[src/rtl/gb_pkg.sv]
// Shared constants and types for the object (sprite) pipeline.
// The OAM scanner imports this package; it holds no logic of its own.
package gb_pkg;

    localparam int OAM_SPRITES      = 40;
    localparam int OAM_WORDS        = 80;
    localparam int MAX_LINE_SPRITES = 10;
    localparam int SPRITE_Y_OFFSET  = 16;

    typedef struct packed {
        logic [5:0] index;
        logic [7:0] x;
    } obj_hit_t;

endpackage

[src/rtl/oam_scanner.sv]
// Mode-2 OAM search: walks the 40 sprite Y/X words in fixed 80-cycle time
// and records up to 10 sprites overlapping the latched scanline.
module oam_scanner
    import gb_pkg::*;
(
    input  logic        clk,
    input  logic        reset,
    input  logic        start,
    input  logic [7:0]  ly,
    input  logic        tall,
    output logic [6:0]  oam_addr,
    input  logic [15:0] oam_data,
    output logic        busy,
    output logic        done,
    output logic [3:0]  hit_count,
    input  logic [3:0]  hit_sel,
    output logic [5:0]  hit_index,
    output logic [7:0]  hit_x
);

    typedef enum logic {IDLE, SCAN} state_t;

    state_t     state;
    logic [6:0] c;
    logic [7:0] ly_q;
    logic       tall_q;
    logic       hit;
    logic       wr_en;
    obj_hit_t   hit_buf [MAX_LINE_SPRITES];

    // Compare in 9 bits so ly + 16 past 255 and Y = 0 stay exact.
    function automatic logic is_hit(input logic [7:0] line, input logic big,
                                    input logic [7:0] y);
        logic [8:0] l9;
        logic [8:0] y9;
        logic [8:0] diff;
        l9   = {1'b0, line} + 9'(SPRITE_Y_OFFSET);
        y9   = {1'b0, y};
        diff = l9 - y9;
        return (y9 <= l9) && (diff < (big ? 9'd16 : 9'd8));
    endfunction

    assign oam_addr = (state == SCAN) ? {c[6:1], 1'b0} : 7'd0;
    assign hit      = is_hit(ly_q, tall_q, oam_data[7:0]);
    assign wr_en    = (state == SCAN) && !start && c[0] && hit
                      && (hit_count < 4'(MAX_LINE_SPRITES));

    always_ff @(posedge clk) begin
        if (reset) begin
            state     <= IDLE;
            busy      <= 1'b0;
            done      <= 1'b0;
            hit_count <= 4'd0;
            c         <= 7'd0;
            ly_q      <= 8'd0;
            tall_q    <= 1'b0;
        end else begin
            done <= 1'b0;
            if (start) begin
                state     <= SCAN;
                busy      <= 1'b1;
                ly_q      <= ly;
                tall_q    <= tall;
                hit_count <= 4'd0;
                c         <= 7'd0;
            end else if (state == SCAN) begin
                if (wr_en)
                    hit_count <= hit_count + 4'd1;
                if (c == 7'(OAM_WORDS - 1)) begin
                    state <= IDLE;
                    busy  <= 1'b0;
                    done  <= 1'b1;
                    c     <= 7'd0;
                end else begin
                    c <= c + 7'd1;
                end
            end
        end
    end

    // Entry storage is left unreset; reads beyond hit_count are masked below.
    always_ff @(posedge clk) begin
        if (wr_en && !reset) begin
            for (int i = 0; i < MAX_LINE_SPRITES; i++) begin
                if (hit_count == 4'(i))
                    hit_buf[i] <= '{index: c[6:1], x: oam_data[15:8]};
            end
        end
    end

    always_comb begin
        hit_index = 6'd0;
        hit_x     = 8'd0;
        for (int i = 0; i < MAX_LINE_SPRITES; i++) begin
            if ((hit_sel == 4'(i)) && (hit_sel < hit_count)) begin
                hit_index = hit_buf[i].index;
                hit_x     = hit_buf[i].x;
            end
        end
    end

endmodule
[config.mk]
export PLATFORM = ihp-sg13g2
export DESIGN_NAME = oam_scanner
export DESIGN_NICKNAME = d
export VERILOG_FILES = /design/src/rtl/gb_pkg.sv /design/src/rtl/oam_scanner.sv
export SDC_FILE = /design/constraint.sdc
export NUM_CORES = 1
export LEC_CHECK = 0
export BUFFER_PORTS_ARGS = -buffer_cell sg13g2_buf_4
export CAP_MARGIN = 10
export CORE_MARGIN = 30
export CORE_UTILIZATION = 24
export CTS_CLUSTER_DIAMETER = 150
export DETAILED_ROUTE_END_ITERATION = 10
export SETUP_SLACK_MARGIN = 0.3
export SYNTH_ARGS = -nofsm -noshare
export SYNTH_HDL_FRONTEND = slang
export SYNTH_SLANG_ARGS = --single-unit
[constraint.sdc]
create_clock -name clk -period 6.4 [get_ports clk]
set_clock_uncertainty 0.05 [all_clocks]
set_input_delay 1.92 -clock clk [delete_from_list [all_inputs] [get_ports clk]]
set_output_delay 1.92 -clock clk [all_outputs]
set_load 0.05 [all_outputs]
* Word-level counts from Yosys, hierarchy flattened
Memory sizes are Yosys's and may differ from the RTL's.
Index checks and enable logic that the tools add are counted.
** Storage, ports and cells
- Register bits :: 23
- RAM bits :: 140
- Input bits :: 32
- Output and inout port bits :: 27
- Logic and storage cells :: 158
- Memories :: 1
** Memory list
- hit_buf :: words 10, bits a word 14, rd ports 10, clocked after Yosys merged registers in 0, write ports 1, RTL line oam_scanner.sv:29 : obj_hit_t hit_buf [MAX_LINE_SPRITES];
** Operators by class
- $add $sub $neg :: 4
- $lt $le $gt $ge :: 4
- Equal/unequal tests :: 19
- Multiplexer cells :: 87
- Bitwise logic cells :: 1
- Reductions and logical operators :: 35
** Operator list (number)
- 14-bit two-way mux :: 9
- 14-bit OR reduction :: 9
- 8-bit two-way mux :: 10
- 6-bit two-way mux :: 10
- 1-bit two-way mux :: 46
- 4-bit two-way mux :: 9
- 4-bit by 3-bit == test with 1-bit output, second input constant :: 8
- 4-bit by 2-bit == test with 1-bit output, second input constant :: 4
- 4-bit == test, second input constant :: 4
- 1-bit logical AND :: 16
- 7-bit two-way mux :: 2
- 8-bit by 5-bit adder with 9-bit output, second input constant :: 1
- 8-bit by 9-bit <= comparator with 1-bit output :: 1
- 9-bit by 5-bit < comparator with 1-bit output :: 1
- 9-bit by 8-bit subtractor with 9-bit output :: 1
- 4-bit by 1-bit == test with 1-bit output, second input constant :: 2
- 4-bit logical NOT :: 2
- 7-bit by 1-bit adder with 7-bit output, second input constant :: 1
- 7-bit == test, second input constant :: 1
- 5-bit two-way mux :: 1
- 4-bit by 1-bit adder with 4-bit output, second input constant :: 1
- 4-bit < comparator :: 1
- 4-bit < comparator, second input constant :: 1
- 2-bit AND reduction :: 2
- 5 further kinds :: 7

* Logic depth before layout (Yosys ltp)
Gate-level depths: netlist of run 1.
- Word-level depth :: 19
- Gate-level depth with buffers :: 13

* Least setup slack after synthesis of run 1
OpenSTA, ideal clock, no wires.
- Path type :: input port to output port
- Start point :: input port hit_sel[0]
- End point :: output port hit_index[2]
- Data arrival time :: 3.352 ns
- Required time :: 4.430 ns
- Slack :: 1.078 ns
- Cell stages on the path :: 10
- Buffers on the path :: 3
- Cells stage by stage :: buf_1 nand2b_1 a21oi_1 nor3_1 nor2_1 buf_2 and2_1 buf_1 a22oi_1 nand4_1
** Between the ends
- Word-level cells in the longest chain between the ends :: 12
- Elaborated cells on any way between the ends :: 31
- Those cells by class :: order compare (1); eq/ne (9); mux (10); reduce/logical (11)
** Ends and longest elaborated chain
- from (decl) :: RTL line oam_scanner.sv:16 : input logic [3:0] hit_sel,
- 4-bit < comparator or 4-bit logical NOT (tied branches) :: RTL line oam_scanner.sv:95 : if ((hit_sel == 4'(i)) && (hit_sel < hit_count)) begin
- 1-bit logical AND :: RTL line oam_scanner.sv:95
- 6-bit two-way mux (9 in a row) :: RTL line oam_scanner.sv:95
- 6-bit two-way mux * :: RTL line oam_scanner.sv:95
- to (decl) :: RTL line oam_scanner.sv:17 : output logic [5:0] hit_index,
Mark *: on every way between the ends. The rest lies on a longest branch, timed or not.

* Worst setup path in the final report of run 1
- Start point :: input port hit_sel[0]
- End point :: output port hit_x[2]
** Between the ends
- Word-level cells in the longest chain between the ends :: 12
- Elaborated cells on any way between the ends :: 31
- Those cells by class :: order compare (1); eq/ne (9); mux (10); reduce/logical (11)
** Ends and longest elaborated chain
- 4-bit < comparator or 4-bit logical NOT (tied branches) :: RTL line oam_scanner.sv:95
- 1-bit logical AND :: RTL line oam_scanner.sv:95
- 8-bit two-way mux (9 in a row) :: RTL line oam_scanner.sv:95
- 8-bit two-way mux * :: RTL line oam_scanner.sv:95
- to (decl) :: RTL line oam_scanner.sv:18 : output logic [7:0] hit_x
Marks and branches as above.

==> results.md, run 1 <==
* Status: finished with violations
* Failing checks: max-fanout violations
* Synth Flop Type: dfrbpq_1
* Tap cells at 0
* WL per Instance at between 30 and 40 µm
* Crit path kind: input port to primary output
* Slew HR at 59.4%
* Metal4 usage at less than 1%
* Largest net degree at the start of global routing at 17
* Leak pwr at 3090 nW
* Crit path buf inv count at 4
* Post-CTS sizing at 0
* Clock latency at the later pin of the worst-skew pair at 0.37 ns
* Final setup violation count at 0
* Final Wtd Congestion at between 0.4 and 0.5
* Max-cap violations at 0
* Tightest Pin Transition at about 1.0 ns
* Hold depth at 2
* Top Family by Delay on Critical Path: simple AND/OR/NAND/NOR gates
* Post-layout nets at ~1100
* GRT Util Overall at a little over 4%
* Avg Vias per Cell at a little over 6
* Drt pass-1 iters at 5
* GR Util Metal2 at between 10% and 20%
* Flop2flop setup slack at between 3 and 4 ns
* Yosys reg bits at roughly 160
* Metal2 WL at 18100 µm
* Pins over their fanout limit at 1
* Slowest-stage cell, CP: nor3_1
* Drt initial violations at ~350
* Grt Metal3 use at 6.00%
* Die height at roughly 320 µm
* Placed cells at just under 1000
* Worst path cell trace: buf_4 -> nand2b_1 -> a21oi_1 -> nor3_1 -> nor2_1 -> buf_1 -> and2_1 -> buf_1 -> a221oi_1 -> nand3_1 -> buf_4
* Diode count at 0
* Mapped cell area at between 15000 and 20000 µm²
* Critical path fanouts, max at 8
* Clk root buf: buf_8
* Synth unique cells at 41
* CTS max path bufs at 3
* Row cnt at 68
* Initial antenna violation count at 0
* Hold Path Class: register to register
* Most used routing layer: Metal2
* Routed WL at 31900 µm
* Critical path endpoint category: primary output
* DR vias at about 6300
* DIE AREA at a little over 100000 µm²
* Final hold vios at 0
* # H-tree levels at 5
* CTS clk-pin slew, worst paths at about 0.030 ns
* Power Density at roughly 140 nW/µm²
* Fin. max-slew vios at 0
* Mapped Cells at slightly below 800
* Sequential fraction of the synthesis area at 49.6%
* Worst R2R Path Depth at 10
* Cell accounting for the most synthesized area: dfrbpq_1
* Num CTS Buffers at ~50
* Initial Utilization at approximately 24%
* Syn_area_per_cell at approximately 20 µm²
* Worst IR drop on VDD at between 2 and 3 mV
* Worst Hold Endpoint: busy
* DP Wirelength at 24100 µm
* Synth Warn # at 1
* R2R Path Start: ly_q[1]
* Worst Setup SP: hit_sel[0]
* Die X at between 300 and 400 µm
* Gr ovfl total at 0
* DRC Markers at 0
* Critical Path AT at between 3 and 4 ns
* Area contributors post-synth: dfrbpq_1, mux2_1, mux2_2
* PortBufs at 57
* CTS hold repair buffers at 0
* Unrepaired setup endpoints after global routing: false
* Fin crit period at ~5.6 ns
* Fmax at between 150 and 200 MHz
* Layout cell share with drive strength beyond 1 at 15.0%
* HP Start: busy
* Core Area at between 60000 and 70000 µm²
* Post-route ant nets at 0
* Metal4 routed WL at 883 µm
* Startpoint type of the worst setup path: input port
* Final Cycle Share at a little under 90%
* I/O pin total at a little under 60
* Layout area overhead at 16.1%
* Worst R2R End: hit_buf[0][12]
* Cell Count, Final, Fillers Out at 1036
* Clock Sinks at around 160
* Fin Setup TNS at 0 ns
* CP peak stage delay at 0.27 ns
* Most frequent cells in the layout: dfrbpq_1, tiehi, mux2_1
* First-pass GRT wire length at just under 50000 µm
* Vias in the first global route at between 6000 and 7000
* Top cell type's share of synthesized area at approximately half
* Worst EP required at 4.43 ns
* CTS tree: done
* Post-CTS Setup Bufs at 0
* Metal3 WL at around 13000 µm
-- synthesized netlist by cell type (16+ instances only) --
library cell,count
mux2_2,29
nand2_1,34
nor2_1,50
nand4_1,17
a221oi_1,26
mux2_1,140
nand3_1,21
nor2b_1,17
buf_1,33
dfrbpq_1,163
a21oi_1,43
inv_1,17
o21ai_1,18
a22oi_1,32
nand2b_1,17
and2_1,16
buf_4,35
-- worst min-delay path, delay by kind of cell (launching register included) --
family          cells  cell delay [ns]
compound gates      1             0.06
simple gates        1             0.03
flops               1             0.18
-- worst max path at each step --
| stage | endpoint | slack [ns] | depth (start not counted) |
|---|---|---|---|
| 2_1_floorplan | hit_index[2] | 1.08 | 10 |
| 3_3_place_gp | hit_x[2] | 0.84 | 11 |
| 3_5_place_dp | hit_x[2] | 0.78 | 11 |
| 4_1_cts | hit_x[2] | 0.78 | 11 |
| 5_1_grt | hit_x[2] | 0.60 | 11 |
| 6_report | hit_x[2] | 0.81 | 11 |
-- logic make-up after synthesis --
| kind of cell | share of synthesized area, % |
|---|---|
| buffers and inverters | 9.50 |
| XOR/XNOR | 0.721 |
| multiplexers | 19.8 |
| other | 0.0902 |
| AO/OA/AOI/OAI | 8.25 |
| AND/OR/NAND/NOR | 12.0 |
| flip-flops | 49.6 |
-- cell type report --
| cell class | instances | area [µm²] |
|---|---|---|
| Multi-Input combinational cell | 515 | 6570 |
| Sequential cell | 163 | 7990 |
| Clock inverter | 3 | 16.3 |
| Timing Repair Buffer | 125 | 1330 |
| Fill cell | 4404 | 47800 |
| Clock buffer | 49 | 1500 |
| Inverter | 17 | 92.5 |
| Tie cell | 164 | 1190 |
-- registers in the layout, indices dropped and copies added (netlist names) --
signal and count:
ly_q 8, tall_q 1, busy 1, hit_count 4, hit_buf 140, c 7, state 1, done 1
-- report_power, final --
part           switching, W  internal, W  total (W)
sequential       0.00000301      0.00138    0.00139
combinational     0.0000544    0.0000327  0.0000872
clock              0.000346     0.000742    0.00109
-- stage by stage --
step | setup slack (ns) | area (µm²) | total power (W) | hold slack (ns) | util [%]
finish | 0.807 | 18700 | 0.00257 | 0.258 | 28.1
global route | 0.605 | 18700 | 0.00263 | 0.273 | 28.1
CTS | 0.780 | 18700 | 0.00257 | 0.261 | 28.1
detailed placement | 0.785 | 17200 | 0.00148 | 0.255 | 25.8
global placement | 0.845 | 17200 | 0.00148 | 0.252 | 25.8
floorplan | 1.08 | 17300 | 0.00147 | 0.243 | -
-- routing by layer --
layer   vias to the layer above  part of all wire [%]
Metal3                      127                    40
Metal2                     2958                    57
Metal5                        -                     0
Metal1                     3258                     -
Metal4                        0                   2.8
Power figures use the tool's default switching activity.
==> run 2: changes to the inputs <==
--- a/config.mk
+++ b/config.mk
@@ -5,6 +5,7 @@
 export SDC_FILE = /design/constraint.sdc
 export NUM_CORES = 1
 export LEC_CHECK = 0
+export ABC_AREA = 1
 export BUFFER_PORTS_ARGS = -buffer_cell sg13g2_buf_4
 export CAP_MARGIN = 10
 export CORE_MARGIN = 30
==> results.md, run 2 <==
* Status: finished with violations
* Failing checks: max-fanout violations
* Power Internal at 0.00215 W
* Final setup violation count at 0
* Post-route ant nets at 0
* Hold Path Class: register to register
* Drt pass-1 iters at 5
* Worst IR drop on VDD at about 6.2 mV
* Fmax at approximately 180 MHz
* Metal2 WL at roughly 19000 µm
* PortBufs at 57
* R2R Path Start: state
* Worst Hold Endpoint: hit_buf[4][5]
* Clock network power share at between 40% and 50%
* Worst R2R End: hit_buf[8][3]
* Fin Setup TNS at 0 ns
* Placed cells at roughly 1200
* Final hold vios at 0
* Initial antenna violation count at 0
* Mapped cell area at approximately 15000 µm²
* I/O pin total at 59
* Fin crit period at ~5.5 ns
* HP Start: hit_buf[4][5]
* Initial Utilization at around a quarter
* Startpoint type of the worst setup path: input port
* Drt initial violations at between 500 and 600
* Clk root buf: buf_8
* Filler cells at between 4000 and 5000
* Layout cell share with drive strength beyond 1 at approximately 12%
* Largest register FFs at 140
* Die X at roughly 310 µm
* Leading cell type in the layout, fill and taps excluded: nand2_1
* Final Cycle Share at between 80% and 90%
* Area contributors post-synth: dfrbpq_1, nand2_1, nand4_1
* Post-synth top cells: nand2_1, dfrbpq_1, nand4_1
* Max-cap violations at 0
* Post-layout nets at around 1300
* Worst EP required at 4.43 ns
* Critical path endpoint category: primary output
* Count leader, synth: nand2_1
* Seq pwr share at a little over half
* GRT Util Overall at between 5 and 6%
* Slew HR at between 70% and 80%
* Power Density at ~140 nW/µm²
* # H-tree levels at 5
* Metal4 routed WL at roughly 2400 µm
* WL per Instance at 30.1 µm
* Die height at a little over 300 µm
* Flop2flop setup slack at ~3.7 ns
* Syn_area_per_cell at around 16 µm²
* Top routing layer in use: Metal5
* CTS tree: done
* Clock latency at the later pin of the worst-skew pair at roughly 0.37 ns
* Synth unique cells at 30
* Biggest regs: hit_buf (140), ly_q (8), c (7)
* DRC Markers at 0
* Total power at 0.00254 W
* Layout area overhead at 21.6%
* Top cell type's share of synthesized area at between 50% and 60%
* Tightest Pin Transition at approximately 0.54 ns
* First-pass GRT wire length at roughly 56000 µm
* Clock Sinks at between 150 and 200
* Fin. max-slew vios at 0
* Vias in the first global route at about 7600
* Core Area at approximately 63000 µm²
* DIE AREA at 97000 µm²
* Synth Warn # at 1
* WHS at 0.237 ns
* Cell accounting for the most synthesized area: dfrbpq_1
* Row cnt at 66
* Diode count at 0
* Crit path kind: input port to primary output
* Gr ovfl total at 0
* Mapped Cells at between 900 and 1000
* Cell Count, Final, Fillers Out at between 1000 and 1500
* Switching Share at between 15 and 20%
* Worst R2R Path Depth at 14
* DR vias at around 7600
* Post-CTS sizing at 0
* Setup WS post-layout at roughly 0.85 ns
* Sequential fraction of the synthesis area at between 50% and 60%
* Yosys reg bits at 163
* Metal3 WL at 15500 µm
* Switching power at 0.000388 W
* CTS max path bufs at 3
* Critical path fanouts, max at 8
* Final Wtd Congestion at between 0.5 and 0.6
* Dpl ws at slightly above 0.8 ns
* Num CTS Buffers at a little under 50
* CTS hold repair buffers at 0
* Synth Flop Type: dfrbpq_1
* Critical Path AT at around 3.6 ns
* Largest net degree at the start of global routing at 17
* DP Wirelength at 29500 µm
* Post-CTS Setup Bufs at 0
* Leak pwr at approximately 2800 nW
* Tap cells at 0
* Pins over their fanout limit at 1
* Hold depth at 2
* Largest Register: hit_buf
* Unrepaired setup endpoints after global routing: false
* Avg Vias per Cell at between 6 and 7
* Comb pwr share at 2.5%
* CTS clk-pin slew, worst paths at 0.02 ns
* Routed WL at ~37000 µm
* Most frequent cells in the layout: nand2_1, dfrbpq_1, tiehi
## run 2: layout make-up
cell class | count | area, µm² | share of cell area, %
inverter | 51 | 281 | 1.52
clock buffer | 49 | 1500 | 8.15
multi-input combinational | 653 | 5950 | 32.2
timing repair buffer | 154 | 1530 | 8.30
clock inverter | 3 | 16.3 | 0.0885
tie | 164 | 1190 | 6.45
sequential | 163 | 7990 | 43.3
## run 2: worst max-delay path, cell delays in order
cell	delay, ns
buf_4	0.06
inv_1	0.04
nand2_1	0.05
a21oi_1	0.07
o21ai_1	0.07
o21ai_1	0.06
nand3_1	0.19
nor2b_1	0.34
buf_1	0.26
a22oi_1	0.11
nand3_1	0.09
a221oi_1	0.08
nand3_1	0.08
buf_4	0.14
## run 2: worst max path at each step
stage | slack (ns) | end | depth (start not counted) | start
floorplan | 1.27 | hit_index[4] | 12 | hit_sel[2]
global placement | 0.80 | hit_x[6] | 14 | hit_sel[0]
detailed placement | 0.83 | hit_x[6] | 14 | hit_sel[0]
CTS | 0.83 | hit_x[6] | 14 | hit_sel[0]
global route | 0.65 | hit_x[6] | 14 | hit_sel[0]
finish | 0.85 | hit_x[6] | 14 | hit_sel[0]
## run 2: through the flow
stage / cell area, µm² / util, %
floorplan: 16400 / -
global placement: 16900 / 27.0
detailed placement: 16900 / 27.0
CTS: 18500 / 29.5
global route: 18500 / 29.5
finish: 18500 / 29.5
## run 2: power by group through the flow
stage	clock network (W)	registers, W	logic, W
floorplan	0	0.00140	0.0000404
global placement	0	0.00140	0.0000616
detailed placement	0	0.00140	0.0000626
CTS	0.00110	0.00139	0.0000627
global route	0.00114	0.00139	0.0000720
finish	0.00109	0.00139	0.0000645
## run 2: routing by layer
layer | GRT usage [%] | vias to the layer above
Metal5 | 0 | -
Metal4 | 0.458 | 4
Metal3 | 7.55 | 292
Metal2 | 12.8 | 3481
Metal1 | - | 3822
## run 2: cells by family (layout without fill, tap and decap cells)
| kind of cell | after synthesis | in the layout | share of synthesized area [%] |
|---|---|---|---|
| muxes | 1 | 1 | 0.120 |
| DFF | 163 | 163 | 52.6 |
| and+or+nand+nor | 514 | 514 | 29.5 |
| other | 2 | 164 | 0.0957 |
| AOI/OAI and AO/OA | 127 | 127 | 8.58 |
| buffers and inverters | 147 | 257 | 8.07 |
| xor gates and xnor gates | 11 | 11 | 1.05 |
==> run 3: changes to the inputs <==
--- a/config.mk
+++ b/config.mk
@@ -13,6 +13,7 @@
 export CTS_CLUSTER_DIAMETER = 150
 export DETAILED_ROUTE_END_ITERATION = 10
 export SETUP_SLACK_MARGIN = 0.3
+export SLEW_MARGIN = 40
 export SYNTH_ARGS = -nofsm -noshare
 export SYNTH_HDL_FRONTEND = slang
 export SYNTH_SLANG_ARGS = --single-unit
==> constraint.sdc (replaced) <==
create_clock -name clk -period 5.69 [get_ports clk]
set_clock_uncertainty 0.05 [all_clocks]
set_input_delay 1.707 -clock clk [delete_from_list [all_inputs] [get_ports clk]]
set_output_delay 1.707 -clock clk [all_outputs]
set_load 0.05 [all_outputs]
==> results.md, run 3 (synthesis results as in run 2) <==
* Status: finished with violations
* Failing checks: max-fanout violations
* HP Start: hit_buf[6][5]
* Final hold vios at 0
* Critical Path AT at 3.32 ns
* Most used routing layer: Metal2
* Worst R2R End: hit_buf[1][4]
* Largest register FFs at 140
* Largest net degree at the start of global routing at 17
* Filler cells at 4203
* Fin Setup TNS at 0 ns
* Flop2flop setup slack at 3.03 ns
* Placed Area at between 15000 and 20000 µm²
* Layout cell share with drive strength beyond 1 at 12.3%
* DP Wirelength at about 29000 µm
* DR vias at ~7700
* Metal4 usage at 0.113%
* Clock Sinks at 163
* Die X at just over 300 µm
* Tap cells at 0
* Initial Utilization at approximately a quarter
* Slew HR at 79.2%
* Avg Vias per Cell at a little over 6
* CTS hold repair buffers at 0
* Leading cell type in the layout, fill and taps excluded: nand2_1
* Startpoint type of the worst setup path: input port
* Post-CTS sizing at 0
* GRT Util Overall at around 5%
* Critical path fanouts, max at 8
* DIE AREA at 97000 µm²
* Comb pwr share at 2.6%
* Row cnt at 66
* Power Density at between 150 and 200 nW/µm²
* Largest Register: hit_buf
* # H-tree levels at 5
* Layout area overhead at 21.6%
* Switching Share at 15.3%
* Post-CTS Setup Bufs at 0
* Most frequent cells in the layout: nand2_1, dfrbpq_1, tiehi
* Pins over their fanout limit at 1
* Unrepaired setup endpoints after global routing: false
* Hold depth at 2
* Num CTS Buffers at slightly below 50
* First-pass GRT wire length at ~55000 µm
* Fin. max-slew vios at 0
* Clock latency at the later pin of the worst-skew pair at between 0.3 and 0.4 ns
* Hold Path Class: register to register
* R2R Path Start: ly_q[1]
* CTS max path bufs at 3
* Crit path kind: input port to primary output
* Diode count at 0
* Post-route ant nets at 0
* Final Cycle Share at approximately 89%
* Seq pwr share at 54.6%
* CTS clk-pin slew, worst paths at 0.03 ns
* Routed WL at between 30000 and 40000 µm
* Switching power at 0.000437 W
* Worst Hold Endpoint: hit_buf[6][5]
* Vias in the first global route at ~7600
* Final setup violation count at 0
* Fmax at 197 MHz
* Setup WS post-layout at about 0.61 ns
* Drt pass-1 iters at 5
* Leak pwr at around 2800 nW
* Biggest regs: hit_buf (140), ly_q (8), c (7)
* Placed cells at ~1200
* Design Area, Final at between 15000 and 20000 µm²
* Core Area at 62600 µm²
* DRC Markers at 0
* Grt Metal3 use at approximately 7.5%
* WL per Instance at 29.4 µm
* Drt initial violations at roughly 520
* Top Family by Delay on Critical Path: simple AND/OR/NAND/NOR gates
* Cell Count, Final, Fillers Out at ~1200
* Worst R2R Path Depth at 21
* Worst IR drop on VDD at 3.00 mV
* CP peak stage delay at 0.29 ns
* GR Util Metal2 at about an eighth
* Max-cap violations at 0
* Post-layout nets at ~1300
* Tightest Pin Transition at 0.521 ns
* Clock network power share at a little over two fifths
* PortBufs at 57
* Clk root buf: buf_8
* Crit path buf inv count at 4
* Initial antenna violation count at 0
* Worst path cell trace: buf_4 -> inv_1 -> nand2_1 -> a21oi_1 -> o21ai_1 -> o21ai_1 -> nand3_1 -> nor2b_1 -> buf_1 -> a22oi_1 -> and2_1 -> nand4_1 -> buf_4
* CTS tree: done
* Slowest-stage cell, CP: nor2b_1
* Power Internal at approximately 0.0024 W
* Fin crit period at between 5 and 6 ns
* Die height at roughly 310 µm
* Critical path endpoint category: primary output
* I/O pin total at 59
* Final Wtd Congestion at between 0.4 and 0.5
* Gr ovfl total at 0
* Worst EP required at between 3 and 4 ns
* Dpl ws at between 0.6 and 0.7 ns
-- run 3: cell count changes in the layout (fill, tap and decap cells not counted) --
cell / before / now
buf_1: 97 / 96
-- run 3: power groups by stage --
stage / Sequential, W / Clock [W] / Combinational (W)
floorplan: 0.00158 / 0 / 0.0000455
global placement: 0.00158 / 0 / 0.0000697
detailed placement: 0.00158 / 0 / 0.0000708
CTS: 0.00156 / 0.00123 / 0.0000709
global route: 0.00156 / 0.00128 / 0.0000817
finish: 0.00156 / 0.00122 / 0.0000729
-- run 3: through the flow --
stage / power (W) / hold WS, ns / utilization (%)
6_report: 0.00286 / 0.239 / 29.5
3_3_place_gp: 0.00164 / 0.226 / 27.0
5_1_grt: 0.00293 / 0.251 / 29.5
2_1_floorplan: 0.00162 / 0.215 / -
4_1_cts: 0.00286 / 0.238 / 29.5
3_5_place_dp: 0.00165 / 0.231 / 27.0
-- run 3: worst max-delay path by stage --
stage	to	cells after the start	slack, ns	from
after CTS	hit_x[3]	14	0.60	hit_sel[0]
after global routing	hit_x[3]	14	0.40	hit_sel[0]
after floorplan	hit_index[4]	12	0.99	hit_sel[2]
after global placement	hit_x[5]	13	0.59	hit_sel[0]
after detailed placement	hit_x[3]	14	0.60	hit_sel[0]
final	hit_x[5]	13	0.61	hit_sel[0]
-- run 3: layout make-up --
type                            instances  area (µm²)  area share [%]
Sequential cell                       163        7990            43.3
Multi-Input combinational cell        653        5950            32.3
Timing Repair Buffer                  153        1520            8.26
Clock buffer                           49        1500            8.15
Tie cell                              164        1190            6.45
Inverter                               51         281            1.52
Clock inverter                          3        16.3          0.0885
-- run 3: worst min-delay path, cell delays in order (launching register included) --
cell and delay (ns):
dfrbpq_1 0.18, nand2_2 0.04, nand2_1 0.04
-- run 3: routing by layer --
layer   vias up  wire length [µm]  share of wire, %
Metal2     3555             19000                52
Metal4        6              2060               5.7
Metal3      288             15200                42
Metal1     3818                 -                 -
Metal5        -                34             0.094
